--- config.mk ---
export PLATFORM = asap7
export DESIGN_NAME = pulse_xfer_tx
export DESIGN_NICKNAME = d
export VERILOG_FILES = /design/src/rtl/pulse_xfer_tx.sv
export SDC_FILE = /design/constraint.sdc
export NUM_CORES = 1
export LEC_CHECK = 0
export BUFFER_PORTS_ARGS = -buffer_cell BUFx2_ASAP7_75t_R
export CAP_MARGIN = 10
export CORE_MARGIN = 1
export CORE_UTILIZATION = 46
export CORNER = BC
export CTS_CLUSTER_DIAMETER = 8
export CTS_CLUSTER_SIZE = 16
export DETAILED_ROUTE_END_ITERATION = 8
export HOLD_SLACK_MARGIN = 15.0
export PLACE_DENSITY = 0.71
export RECOVER_POWER = 25
export SYNTH_ARGS = -nofsm -noshare
export SYNTH_HDL_FRONTEND = slang
export SYNTH_SLANG_ARGS = --single-unit
--- constraint.sdc ---
# times in ps, capacitances in fF
create_clock -name clk -period 250 [get_ports clk]
set_clock_uncertainty 15 [all_clocks]
set_input_delay 0 -clock clk [delete_from_list [all_inputs] [get_ports clk]]
set_output_delay 0 -clock clk [all_outputs]
set_load 3 [all_outputs]
--- src/rtl/pulse_xfer_tx.sv ---
// Source side of a toggle req/ack pulse-crossing channel: counts event pulses, launches one req toggle per event.
// Optional wait-for-ack timeout flag enabled by defining PULSE_XFER_TIMEOUT_EN.
module pulse_xfer_tx #(
    parameter int CNT_W          = 8,
    parameter int SYNC_STAGES    = 2,
    parameter int TIMEOUT_CYCLES = 1023
) (
    input  logic             clk,
    input  logic             rst,
    input  logic             pulse_in,
    input  logic             ack_in,
    input  logic             clr_overflow,
    output logic             req_out,
    output logic             busy,
    output logic [CNT_W-1:0] pending,
    output logic             overflow
`ifdef PULSE_XFER_TIMEOUT_EN
    ,
    output logic             timeout_err
`endif
);

    typedef enum logic [1:0] {
        IDLE     = 2'd0,
        WAIT_ACK = 2'd1,
        DONE     = 2'd2
    } state_t;

    localparam logic [CNT_W-1:0] CNT_MAX = '1;

    state_t state;
    state_t state_nxt;
    logic   launch;
    logic   ack_s;
    logic   cnt_sat;

    (* ASYNC_REG = "TRUE" *) logic [SYNC_STAGES-1:0] ack_sync;

    assign ack_s   = ack_sync[SYNC_STAGES-1];
    assign cnt_sat = (pending == CNT_MAX);

    always_ff @(posedge clk or posedge rst) begin
        if (rst) begin
            ack_sync <= '0;
        end else begin
            ack_sync <= {ack_sync[SYNC_STAGES-2:0], ack_in};
        end
    end

    always_ff @(posedge clk or posedge rst) begin
        if (rst) begin
            state <= IDLE;
        end else begin
            state <= state_nxt;
        end
    end

    always_comb begin
        state_nxt = state;
        launch    = 1'b0;
        case (state)
            IDLE: begin
                if ((pending != '0) || pulse_in) begin
                    launch    = 1'b1;
                    state_nxt = WAIT_ACK;
                end
            end
            WAIT_ACK: begin
                if (ack_s == req_out) begin
                    state_nxt = DONE;
                end
            end
            DONE: begin
                state_nxt = IDLE;
            end
            default: begin
                state_nxt = IDLE;
            end
        endcase
    end

    // req_out and busy are kept as bare flops so nothing glitchy reaches the remote domain
    always_ff @(posedge clk or posedge rst) begin
        if (rst) begin
            req_out <= 1'b0;
            busy    <= 1'b0;
        end else begin
            if (launch) begin
                req_out <= ~req_out;
            end
            busy <= (state_nxt != IDLE);
        end
    end

    always_ff @(posedge clk or posedge rst) begin
        if (rst) begin
            pending  <= '0;
            overflow <= 1'b0;
        end else begin
            if (pulse_in && !launch) begin
                if (!cnt_sat) begin
                    pending <= pending + 1'b1;
                end
            end else if (!pulse_in && launch) begin
                pending <= pending - 1'b1;
            end

            if (pulse_in && !launch && cnt_sat) begin
                overflow <= 1'b1;
            end else if (clr_overflow) begin
                overflow <= 1'b0;
            end
        end
    end

`ifdef PULSE_XFER_TIMEOUT_EN
    localparam int TW = $clog2(TIMEOUT_CYCLES + 1);
    localparam logic [TW-1:0] T_LIMIT = TW'(TIMEOUT_CYCLES);

    logic [TW-1:0] wait_cnt;

    // counter saturates at the limit so a very long wait cannot wrap back to zero
    always_ff @(posedge clk or posedge rst) begin
        if (rst) begin
            wait_cnt    <= '0;
            timeout_err <= 1'b0;
        end else begin
            if (launch) begin
                wait_cnt <= '0;
            end else if ((state == WAIT_ACK) && (wait_cnt != T_LIMIT)) begin
                wait_cnt <= wait_cnt + 1'b1;
            end

            if ((state == WAIT_ACK) && (wait_cnt == T_LIMIT)) begin
                timeout_err <= 1'b1;
            end else if (clr_overflow) begin
                timeout_err <= 1'b0;
            end
        end
    end
`endif

endmodule

==> results.md, run 1 <==
- Cells after Synth: 90
- CTS tree: done
- Post-DP Area: 15.7 um2
- Largest net degree at the start of global routing: 16
- Total GRT Usage: 0.0649
- Critical Path RT: 255 ps
- Fmax: 4.23 GHz
- # IOs: 16
- Total CTS buffers: 3
- Die Span Y: 7.28 um
- Port-buffer cells: 15
- Final WL: 253 um
- Most frequent cells in the layout: 38 x BUFx2, 17 x INVx1, 15 x DFFASRHQNx1, 15 x TIEHIx1
- Seq/Total Area, Yosys: 0.444
- GR Overflow Total: 0
- Clk Latency, worst-skew pair: 33 ps
- Status: completed
- Synth-to-Final Area Change: 37.1%
- Placeable Area: 26.9 um2
- Synth unique cells: 30
- Max-Cap Viols: 0
- Max transition margin: 0.848
- TritonCTS sink count: 15
- CP Class: flip-flop to flip-flop
- Iter 0 DRT Violations: 19
- PD cells: 33200 nW/um2
- Slew @ Worst Pin: 48.6 ps
- Via count: 1025
- Hold WC Path Type: flip-flop to flip-flop
- Root Driver: BUFx2
- Synth top area cells: DFFASRHQNx1 44%, INVx1 5.8%, XNOR2x2 5.0%
- Global-route wire length before repair: 418 um
- Fin Setup TNS: 0 ps
- Crit. End Element: flip-flop
- Vias/cell: 5.63
- Fin. Hold Viols: 0
- Post-Layout Inst Area: 17.6 um2
- DR pass1 iterations: 2
- CTS clk-pin slew, worst paths: 21 ps
- Estimated wirelength of the detail-placed design: 174 um
- Final Net Count: 151
- Antenna cells: 0
- Final setup violation count: 0
- Chip width: 7.28 um
- Post-DRT Antenna Nets: 0
- Vias in the first global route: 1018
- Crit path DAT: 242 ps
- Ys Warns: 1
- Minimum clock period: 237 ps
- Clock buffer depth: 2
- Post-synth top area share: 0.444
- Startpoint Class: flip-flop
- FF+latch count, synth: 15
- Critical Path Fanout Max: 4
- Initial Util: 0.477
- DR WL/cell: 1.39 um
- Die area: 53.0 um2
- Worst vdd ir: 11.5 mV
- Fin. max-slew vios: 0
- Post-Syn Area per Cell: 0.142 um2
- Num rows: 19
- Post-synthesis cell area: 12.8 um2
- RSZ-0062 raised after global routing: no
- Leakage Power: 8.83 nW
- DRC viols: 0
- Share of cells above drive strength 1: 0.403
- Setup bufs post-CTS: 0
- Routability cong.: 0.495
- Htree depth: 1
- Layout filler cell count: 140
- Yosys top cell by area: DFFASRHQNx1
- Most common cell after layout, fill and taps aside: BUFx2
- Tcrit/Tclk final: 0.946
worst max-delay path: stages, from the launching register on:
cell	delay, ps
DFFASRHQNx1	52
NAND2x1	19
NAND2x1	14
INVx2	13
FAx1	18
INVx1	18
AND3x1	22
AOI22x1	9
OR3x1	23
XNOR2x2	21
where the power goes:
| group | leakage (nW) | total, mW | switching [mW] | internal [mW] |
|---|---|---|---|---|
| sequential | 1.75 | 0.189 | 0.0507 | 0.139 |
| clock | 0.359 | 0.0742 | 0.0311 | 0.0431 |
| combinational | 6.72 | 0.319 | 0.164 | 0.155 |
timing repair:
| item | in CTS | in global routing |
|---|---|---|
| endpoints found under the hold margin | 27 | 0 |
| hold buffers | 20 | 0 |
| gates resized for setup | 0 | 0 |
registers in the layout (all words and copies together), names as in the netlist:
signal	count
state	2
busy	1
pending	8
ack_sync	2
overflow	1
req_out	1
per-stage QoR:
stage / hold WS, ps / util / power (mW) / std cells / worst slack [ps]
2_1_floorplan: -25.0 / - / 0.444 / 104 / 10.1
3_3_place_gp: -13.9 / 0.583 / 0.499 / 158 / 24.4
3_5_place_dp: -13.9 / 0.583 / 0.502 / 158 / 17.5
4_1_cts: 17.4 / 0.654 / 0.581 / 182 / 13.4
5_1_grt: 18.8 / 0.654 / 0.600 / 182 / 7.74
6_report: 17.6 / 0.654 / 0.583 / 182 / 13.4
cells in the mapped netlist:
cell         number
OR4x2             1
AND4x2            3
AND5x1            1
OAI21x1           2
OA21x2            2
AOI22x1           1
NOR2x1            5
TIEHIx1           1
XNOR2x1           1
AND4x1            5
OA211x2           1
XNOR2x2           4
AND2x4            1
AO32x1            3
AND2x2            1
OR5x1             1
AO21x1            2
AOI21x1           3
OR2x2             2
INVx1            17
AOI211x1          1
NAND2x1           5
XOR2x2            1
OR4x1             1
OR3x1             2
BUFx6f            1
DFFASRHQNx1      15
FAx1              1
AND3x1            5
INVx2             1
kinds of logic (layout without fill, tap and decap cells):
logic type,Yosys count,in the layout,synth area share
DFF,15,15,0.444
AOI/OAI and AO/OA,15,15,0.137
other,1,15,0.00341
xor gates and xnor gates,6,6,0.0762
and+or+nand+nor,33,33,0.250
buffers and inverters,19,59,0.0739
adders and majority gates,1,1,0.0159
layout make-up:
class / count / area [um2] / area share
clock buffer: 4 / 0.452 / 0.0257
inverter: 18 / 0.802 / 0.0456
multi-input combinational: 55 / 6.14 / 0.349
sequential: 15 / 5.69 / 0.324
tap: 38 / 1.11 / 0.0631
tie: 15 / 0.656 / 0.0373
timing repair buffer: 37 / 2.73 / 0.155
path summary, 6_finish.rpt:
check	from	end	slack, ps	cells past startpoint
min	ack_sync[0]$_DFF_PP0_	ack_sync[1]$_DFF_PP0_	18	1
max in group asynchronous	rst	pending[4]$_DFFE_PP0P_	185	7
max reg2reg	state[0]$_DFF_PP0_	pending[4]$_DFFE_PP0P_	13	9
max	state[0]$_DFF_PP0_	pending[4]$_DFFE_PP0P_	13	9
min in group asynchronous	rst	ack_sync[1]$_DFF_PP0_	20	7
min reg2reg	ack_sync[0]$_DFF_PP0_	ack_sync[1]$_DFF_PP0_	18	1
layer usage:
layer | wire, um | up-vias | GRT usage
M1 | - | 396 | -
M2 | 86 | 564 | 0.125
M3 | 126 | 52 | 0.134
M4 | 25 | 13 | 0.0244
M5 | 13 | 0 | 0.0357
M6 | 0 | 0 | 0
M7 | 0 | - | 0
Note: power is estimated with default switching activity, not from simulation.
==> run 2: changes to the inputs <==
- BUFFER_PORTS_ARGS: -buffer_cell BUFx2_ASAP7_75t_R -> -buffer_cell BUFx4_ASAP7_75t_R
- CAP_MARGIN: 10 -> unset
==> run 2 against run 1 <==
Compared with the run above: setup slack better by 0.066 ps; power increased by 3.4%; worst hold slack worse by 1.3 ps; highest routed layer unchanged.
==> results.md, run 2 (synthesis gave the netlist of run 1 again) <==
- Share of cells above drive strength 1: 0.394 (was 0.403)
- Critical Path Fanout Max: 4 (unchanged)
- Most common cell after layout, fill and taps aside: BUFx2 (unchanged)
- DR pass1 iterations: 4 (was 2)
- PD cells: 33700 nW/um2 (was 33200 nW/um2)
- Num rows: 19 (unchanged)
- Total CTS buffers: 3 (unchanged)
- Root Driver: BUFx2 (unchanged)
- Status: completed (unchanged)
- Startpoint Class: flip-flop (unchanged)
- Final setup violation count: 0 (unchanged)
- Hold WC Path Type: input port to flip-flop (was flip-flop to flip-flop)
- Leakage Power: 9.28 nW (was 8.83 nW)
- Layout filler cell count: 138 (was 140)
- CTS tree: done (unchanged)
- Clock buffer depth: 2 (unchanged)
- Global-route wire length before repair: 437 um (was 418 um)
- # IOs: 16 (unchanged)
- Iter 0 DRT Violations: 31 (was 19)
- Port-buffer cells: 15 (unchanged)
- Max transition margin: 0.849 (was 0.848)
- Vias in the first global route: 990 (was 1018)
- Clk Latency, worst-skew pair: 33 ps (about the same)
- Fin util: 0.665 (was 0.654)
- Critical Path RT: 254 ps (was 255 ps)
- Place WS: 18.4 ps (was 17.5 ps)
- Crit. End Element: flip-flop (unchanged)
- TritonCTS sink count: 15 (unchanged)
- Final WL: 256 um (was 253 um)
- Seq. cell area: 5.69 um2 (unchanged)
- CTS clk-pin slew, worst paths: 22 ps (was 21 ps)
- GR Overflow Total: 0 (unchanged)
- Routability cong.: 0.489 (was 0.495)
- Die area: 53.0 um2 (unchanged)
- Final setup margin: 13.5 ps (was 13.4 ps)
- Max-Cap Viols: 0 (unchanged)
- Die Span Y: 7.28 um (unchanged)
- CP Class: flip-flop to flip-flop (unchanged)
- Reg-to-Reg Start: state[0]$_DFF_PP0_ (unchanged)
- RSZ-0062 raised after global routing: no (unchanged)
- Critical Path Sink: pending[4]$_DFFE_PP0P_ (unchanged)
- Biggest register: pending (unchanged)
- Slew @ Worst Pin: 48.5 ps (was 48.6 ps)
- Biggest regs: pending (8), ack_sync (2), state (2) (unchanged)
- R2R setup slack: 14 ps (was 13 ps)
- Reg-to-Reg End: pending[4]$_DFFE_PP0P_ (unchanged)
- Max FFs per register: 8 (unchanged)
- Antenna cells: 0 (unchanged)
- Post-DP Area: 16.1 um2 (was 15.7 um2)
- Final Net Count: 149 (was 151)
- Synth-to-Final Area Change: 39.4% (was 37.1%)
- Tcrit/Tclk final: 0.946 (about the same)
- Area of the multi-input gates: 6.14 um2 (unchanged)
- Placeable Area: 26.9 um2 (unchanged)
- Minimum clock period: 236 ps (was 237 ps)
- DRC viols: 0 (unchanged)
- Chip width: 7.28 um (unchanged)
- Post-Layout Inst Area: 17.9 um2 (was 17.6 um2)
- Htree depth: 1 (unchanged)
- Worst reg2reg path depth: 9 (unchanged)
- Vias/cell: 5.71 (was 5.63)
- Estimated wirelength of the detail-placed design: 180 um (was 174 um)
- Most frequent cells in the layout: 21 x BUFx2, 17 x INVx1, 15 x DFFASRHQNx1, 15 x TIEHIx1, 15 x BUFx4 (was 38 x BUFx2, 17 x INVx1, 15 x DFFASRHQNx1, 15 x TIEHIx1)
- Critical path startpoint: state[0]$_DFF_PP0_ (unchanged)
- Initial Util: 0.477 (unchanged)
- Fin. Hold Viols: 0 (unchanged)
- Via count: 1027 (was 1025)
- Total GRT Usage: 0.0658 (was 0.0649)
- DR WL/cell: 1.42 um (was 1.39 um)
- Fin Setup TNS: 0 ps (unchanged)
- Worst vdd ir: 13.2 mV (was 11.5 mV)
- Largest net degree at the start of global routing: 16 (unchanged)
- Crit path DAT: 241 ps (was 242 ps)
- Fin. max-slew vios: 0 (unchanged)
- Fmax: 4.23 GHz (about the same)
- Post-DRT Antenna Nets: 0 (unchanged)
-- run 2: changes by cell type in the layout (fill, tap and decap cells not counted), sizes merged --
| cell | before | now |
|---|---|---|
| BUF | 41 | 39 |
-- run 2: timing repair --
action,in CTS,in global routing
setup buffers,0,0
hold buffers,18,0
resized for setup,0,0
endpoints found under the hold margin,27,0
-- run 2: through the flow --
stage,cells,hold slack (ps),power [mW]
3_5_place_dp,158,-8.68,0.523
4_1_cts,180,15.9,0.601
5_1_grt,180,15.9,0.622
6_report,180,16.3,0.603
2_1_floorplan,104,-25.0,0.444
3_3_place_gp,158,-8.69,0.519
-- run 2: per-layer routing --
metal / wire length, um / global-route usage / part of all wire / vias up
M1: - / - / - / 393
M2: 96 / 0.143 / 0.38 / 563
M3: 123 / 0.126 / 0.48 / 61
M4: 26 / 0.0276 / 0.10 / 10
M5: 9 / 0.0282 / 0.035 / 0
M6: 0 / 0 / 0 / 0
M7: 0 / 0 / 0 / -
-- run 2: layout make-up --
| cell class | instances | share of cell area |
|---|---|---|
| clock buffer | 4 | 0.0253 |
| inverter | 18 | 0.0449 |
| multi-input combinational | 55 | 0.344 |
| sequential | 15 | 0.318 |
| tap | 38 | 0.0620 |
| tie | 15 | 0.0367 |
| timing repair buffer | 35 | 0.169 |
-- run 2: worst min path at each step --
stage	slack, ps	from	depth (start not counted)	to
2_1_floorplan	-25	ack_in	0	ack_sync[0]$_DFF_PP0_
3_3_place_gp	-9	ack_in	1	ack_sync[0]$_DFF_PP0_
3_5_place_dp	-9	ack_in	1	ack_sync[0]$_DFF_PP0_
4_1_cts	16	pulse_in	6	pending[4]$_DFFE_PP0P_
5_1_grt	16	pulse_in	6	pending[4]$_DFFE_PP0P_
6_report	16	pulse_in	6	pending[4]$_DFFE_PP0P_
-- run 2: power by group --
part | internal [mW] | switching (mW) | leakage [nW]
clock | 0.0431 | 0.0308 | 0.359
sequential | 0.139 | 0.0514 | 1.75
combinational | 0.175 | 0.164 | 7.17
total | 0.357 | 0.246 | 9.28
-- run 2: critical path, stage by stage, from the launching register on --
cell and delay (ps):
DFFASRHQNx1 52, NAND2x1 18, NAND2x1 14, INVx2 13
FAx1 18, INVx1 18, AND3x1 22, AOI22x1 9
OR3x1 23, XNOR2x2 21
==> run 3: changes to the inputs <==
- PLACE_DENSITY: 0.71 -> 0.68
- clock period: 250 -> 300 ps (I/O delays scaled with it)
==> run 3 against run 2 <==
Compared with the run above: critical endpoint unchanged; first-iteration DRC count down 48%; final cell count down 0.56%; routed wire length down 8.6%; sequential power down 16%; non-clock buffer count down 1; largest power group unchanged; combinational power down 20%; critical path type unchanged; count of clock-buffer cells in the layout unchanged; die area unchanged; clock power down 16%; setup slack better by 29 ps; core utilization down 0.38 points; largest cell class unchanged.
==> results.md, run 3 (synthesis gave the netlist of run 1 again) <==
- Fin. max-slew vios: 0 (unchanged)
- Critical Path RT: 305 ps (was 254 ps)
- Antenna cells: 0 (unchanged)
- RSZ-0062 raised after global routing: no (unchanged)
- Global-route wire length before repair: 403 um (was 437 um)
- Largest net degree at the start of global routing: 16 (unchanged)
- Reg-to-Reg End: pending[4]$_DFFE_PP0P_ (unchanged)
- Status: completed (unchanged)
- Crit. End Element: flip-flop (unchanged)
- Routability cong.: 0.518 (was 0.489)
- Hold WC Path Type: flip-flop to flip-flop (was input port to flip-flop)
- Placeable Area: 26.9 um2 (unchanged)
- Worst reg2reg path depth: 9 (unchanged)
- CTS-repair resized insts: 0 (unchanged)
- Seq. cell area: 5.69 um2 (unchanged)
- Share of cells above drive strength 1: 0.390 (was 0.394)
- Worst Min Path Start: ack_sync[0]$_DFF_PP0_ (was pulse_in)
- Biggest regs: pending (8), ack_sync (2), state (2) (unchanged)
- Final cell count without fillers: 179 (was 180)
- Final setup violation count: 0 (unchanged)
- TritonCTS sink count: 15 (unchanged)
- Max FFs per register: 8 (unchanged)
- Fmax: 3.88 GHz (was 4.23 GHz)
- Via count: 1012 (was 1027)
- DR pass1 iterations: 2 (was 4)
- Minimum clock period: 258 ps (was 236 ps)
- Setup bufs post-CTS: 0 (unchanged)
- GR Overflow Total: 0 (unchanged)
- Num rows: 19 (unchanged)
- Startpoint Class: flip-flop (unchanged)
- Crit path DAT: 262 ps (was 241 ps)
- PD cells: 27800 nW/um2 (was 33700 nW/um2)
- Placed cell count: 156 (was 158)
- Synth-to-Final Area Change: 38.6% (was 39.4%)
- Die area: 53.0 um2 (unchanged)
- Total CTS buffers: 3 (unchanged)
- Post-CTS Hold Fix Bufs: 19 (was 18)
- Reg-to-Reg Start: state[1]$_DFF_PP0_ (was state[0]$_DFF_PP0_)
- Worst vdd ir: 9.45 mV (was 13.2 mV)
- CP Class: flip-flop to flip-flop (unchanged)
- Chip width: 7.28 um (unchanged)
- Hold path depth: 1 (was 6)
- Tcrit/Tclk final: 0.859 (was 0.946)
- CTS clk-pin slew, worst paths: 22 ps (about the same)
- Final WL: 234 um (was 256 um)
- Hold Crit Endpoint: ack_sync[1]$_DFF_PP0_ (was pending[4]$_DFFE_PP0P_)
- Leakage Power: 9.14 nW (was 9.28 nW)
- Fin. Hold Viols: 0 (unchanged)
- Total GRT Usage: 0.0608 (was 0.0658)
- DR WL/cell: 1.31 um (was 1.42 um)
- Post-DRT Antenna Nets: 0 (unchanged)
- Iter 0 DRT Violations: 16 (was 31)
- Fin Setup TNS: 0 ps (unchanged)
- Clk Latency, worst-skew pair: 33 ps (about the same)
- Final Net Count: 148 (was 149)
- CTS tree: done (unchanged)
- Max-Cap Viols: 0 (unchanged)
- Critical Path Fanout Max: 5 (was 4)
- Htree depth: 1 (unchanged)
- Biggest register: pending (unchanged)
- Most common cell after layout, fill and taps aside: BUFx2 (unchanged)
- Area of the multi-input gates: 6.14 um2 (unchanged)
- DRC viols: 0 (unchanged)
- Initial Util: 0.477 (unchanged)
- # IOs: 16 (unchanged)
- Slew @ Worst Pin: 48.7 ps (was 48.5 ps)
- Vias/cell: 5.65 (was 5.71)
- Root Driver: BUFx2 (unchanged)
- Layout filler cell count: 142 (was 138)
- R2R setup slack: 42 ps (was 14 ps)
- Clock buffer depth: 2 (unchanged)
- Estimated wirelength of the detail-placed design: 176 um (was 180 um)
- Vias in the first global route: 923 (was 990)
- Port-buffer cells: 15 (unchanged)
- Most frequent cells in the layout: 22 x BUFx2, 17 x INVx1, 15 x DFFASRHQNx1, 15 x TIEHIx1, 15 x BUFx4 (was 21 x BUFx2, 17 x INVx1, 15 x DFFASRHQNx1, 15 x TIEHIx1, 15 x BUFx4)
- Die Span Y: 7.28 um (unchanged)
- Max transition margin: 0.848 (was 0.849)
## run 3: changes by cell type in the layout (fill, tap and decap cells not counted)
cell / previous run / this run
BUFx2: 21 / 22
BUFx3: 2 / 0
## run 3: cell type report
type,count,share of cell area
well taps,38,0.0624
inverters,18,0.0452
repair buffers,34,0.164
clock buffers,4,0.0255
flip-flops and latches,15,0.320
multi-input cells,55,0.346
tie cells,15,0.0369
## run 3: stage by stage
stage          worst slack [ps]  instance area [um2]  utilization  hold WS [ps]  total power [mW]
2_1_floorplan              60.1                 13.4            -         -25.0             0.370
3_3_place_gp               54.3                 15.9        0.593         -8.71             0.426
3_5_place_dp               48.4                 15.9        0.593         -8.64             0.429
4_1_cts                    44.2                 17.8        0.661          17.1             0.495
5_1_grt                    32.4                 17.8        0.661          18.5             0.509
6_report                   42.3                 17.8        0.661          17.3             0.493
## run 3: worst max-delay path by stage
stage                             from                     end  slack, ps  cells after the start
finish              state[1]$_DFF_PP0_  pending[4]$_DFFE_PP0P_         42                      9
global route        state[1]$_DFF_PP0_  pending[4]$_DFFE_PP0P_         32                      9
CTS                 state[1]$_DFF_PP0_  pending[4]$_DFFE_PP0P_         44                      9
detailed placement  state[1]$_DFF_PP0_  pending[4]$_DFFE_PP0P_         48                      9
global placement    state[1]$_DFF_PP0_  pending[4]$_DFFE_PP0P_         54                      9
floorplan           state[1]$_DFF_PP0_  pending[4]$_DFFE_PP0P_         60                      9
## run 3: worst max-delay path, cell delays in order (launching register included)
cell	delay [ps]
DFFASRHQNx1	58
NAND2x1	29
NAND2x1	17
INVx2	14
FAx1	18
INVx1	18
AND3x1	22
AOI22x1	8
OR3x1	23
XNOR2x2	21
## run 3: per-layer routing
metal	wire length, um	share of wire	vias up	GRT usage
M7	0	0	-	0
M6	0	0	0	0
M5	7	0.030	0	0.0224
M4	23	0.098	9	0.0268
M3	117	0.50	55	0.122
M2	86	0.37	558	0.128
M1	-	-	390	-
## run 3: power by group
| part | total (mW) | leakage [nW] | internal [mW] | switching [mW] |
|---|---|---|---|---|
| logic | 0.272 | 7.03 | 0.140 | 0.131 |
| clock network | 0.0618 | 0.359 | 0.0359 | 0.0259 |
| registers | 0.160 | 1.75 | 0.116 | 0.0440 |
| total | 0.493 | 9.14 | 0.292 | 0.201 |
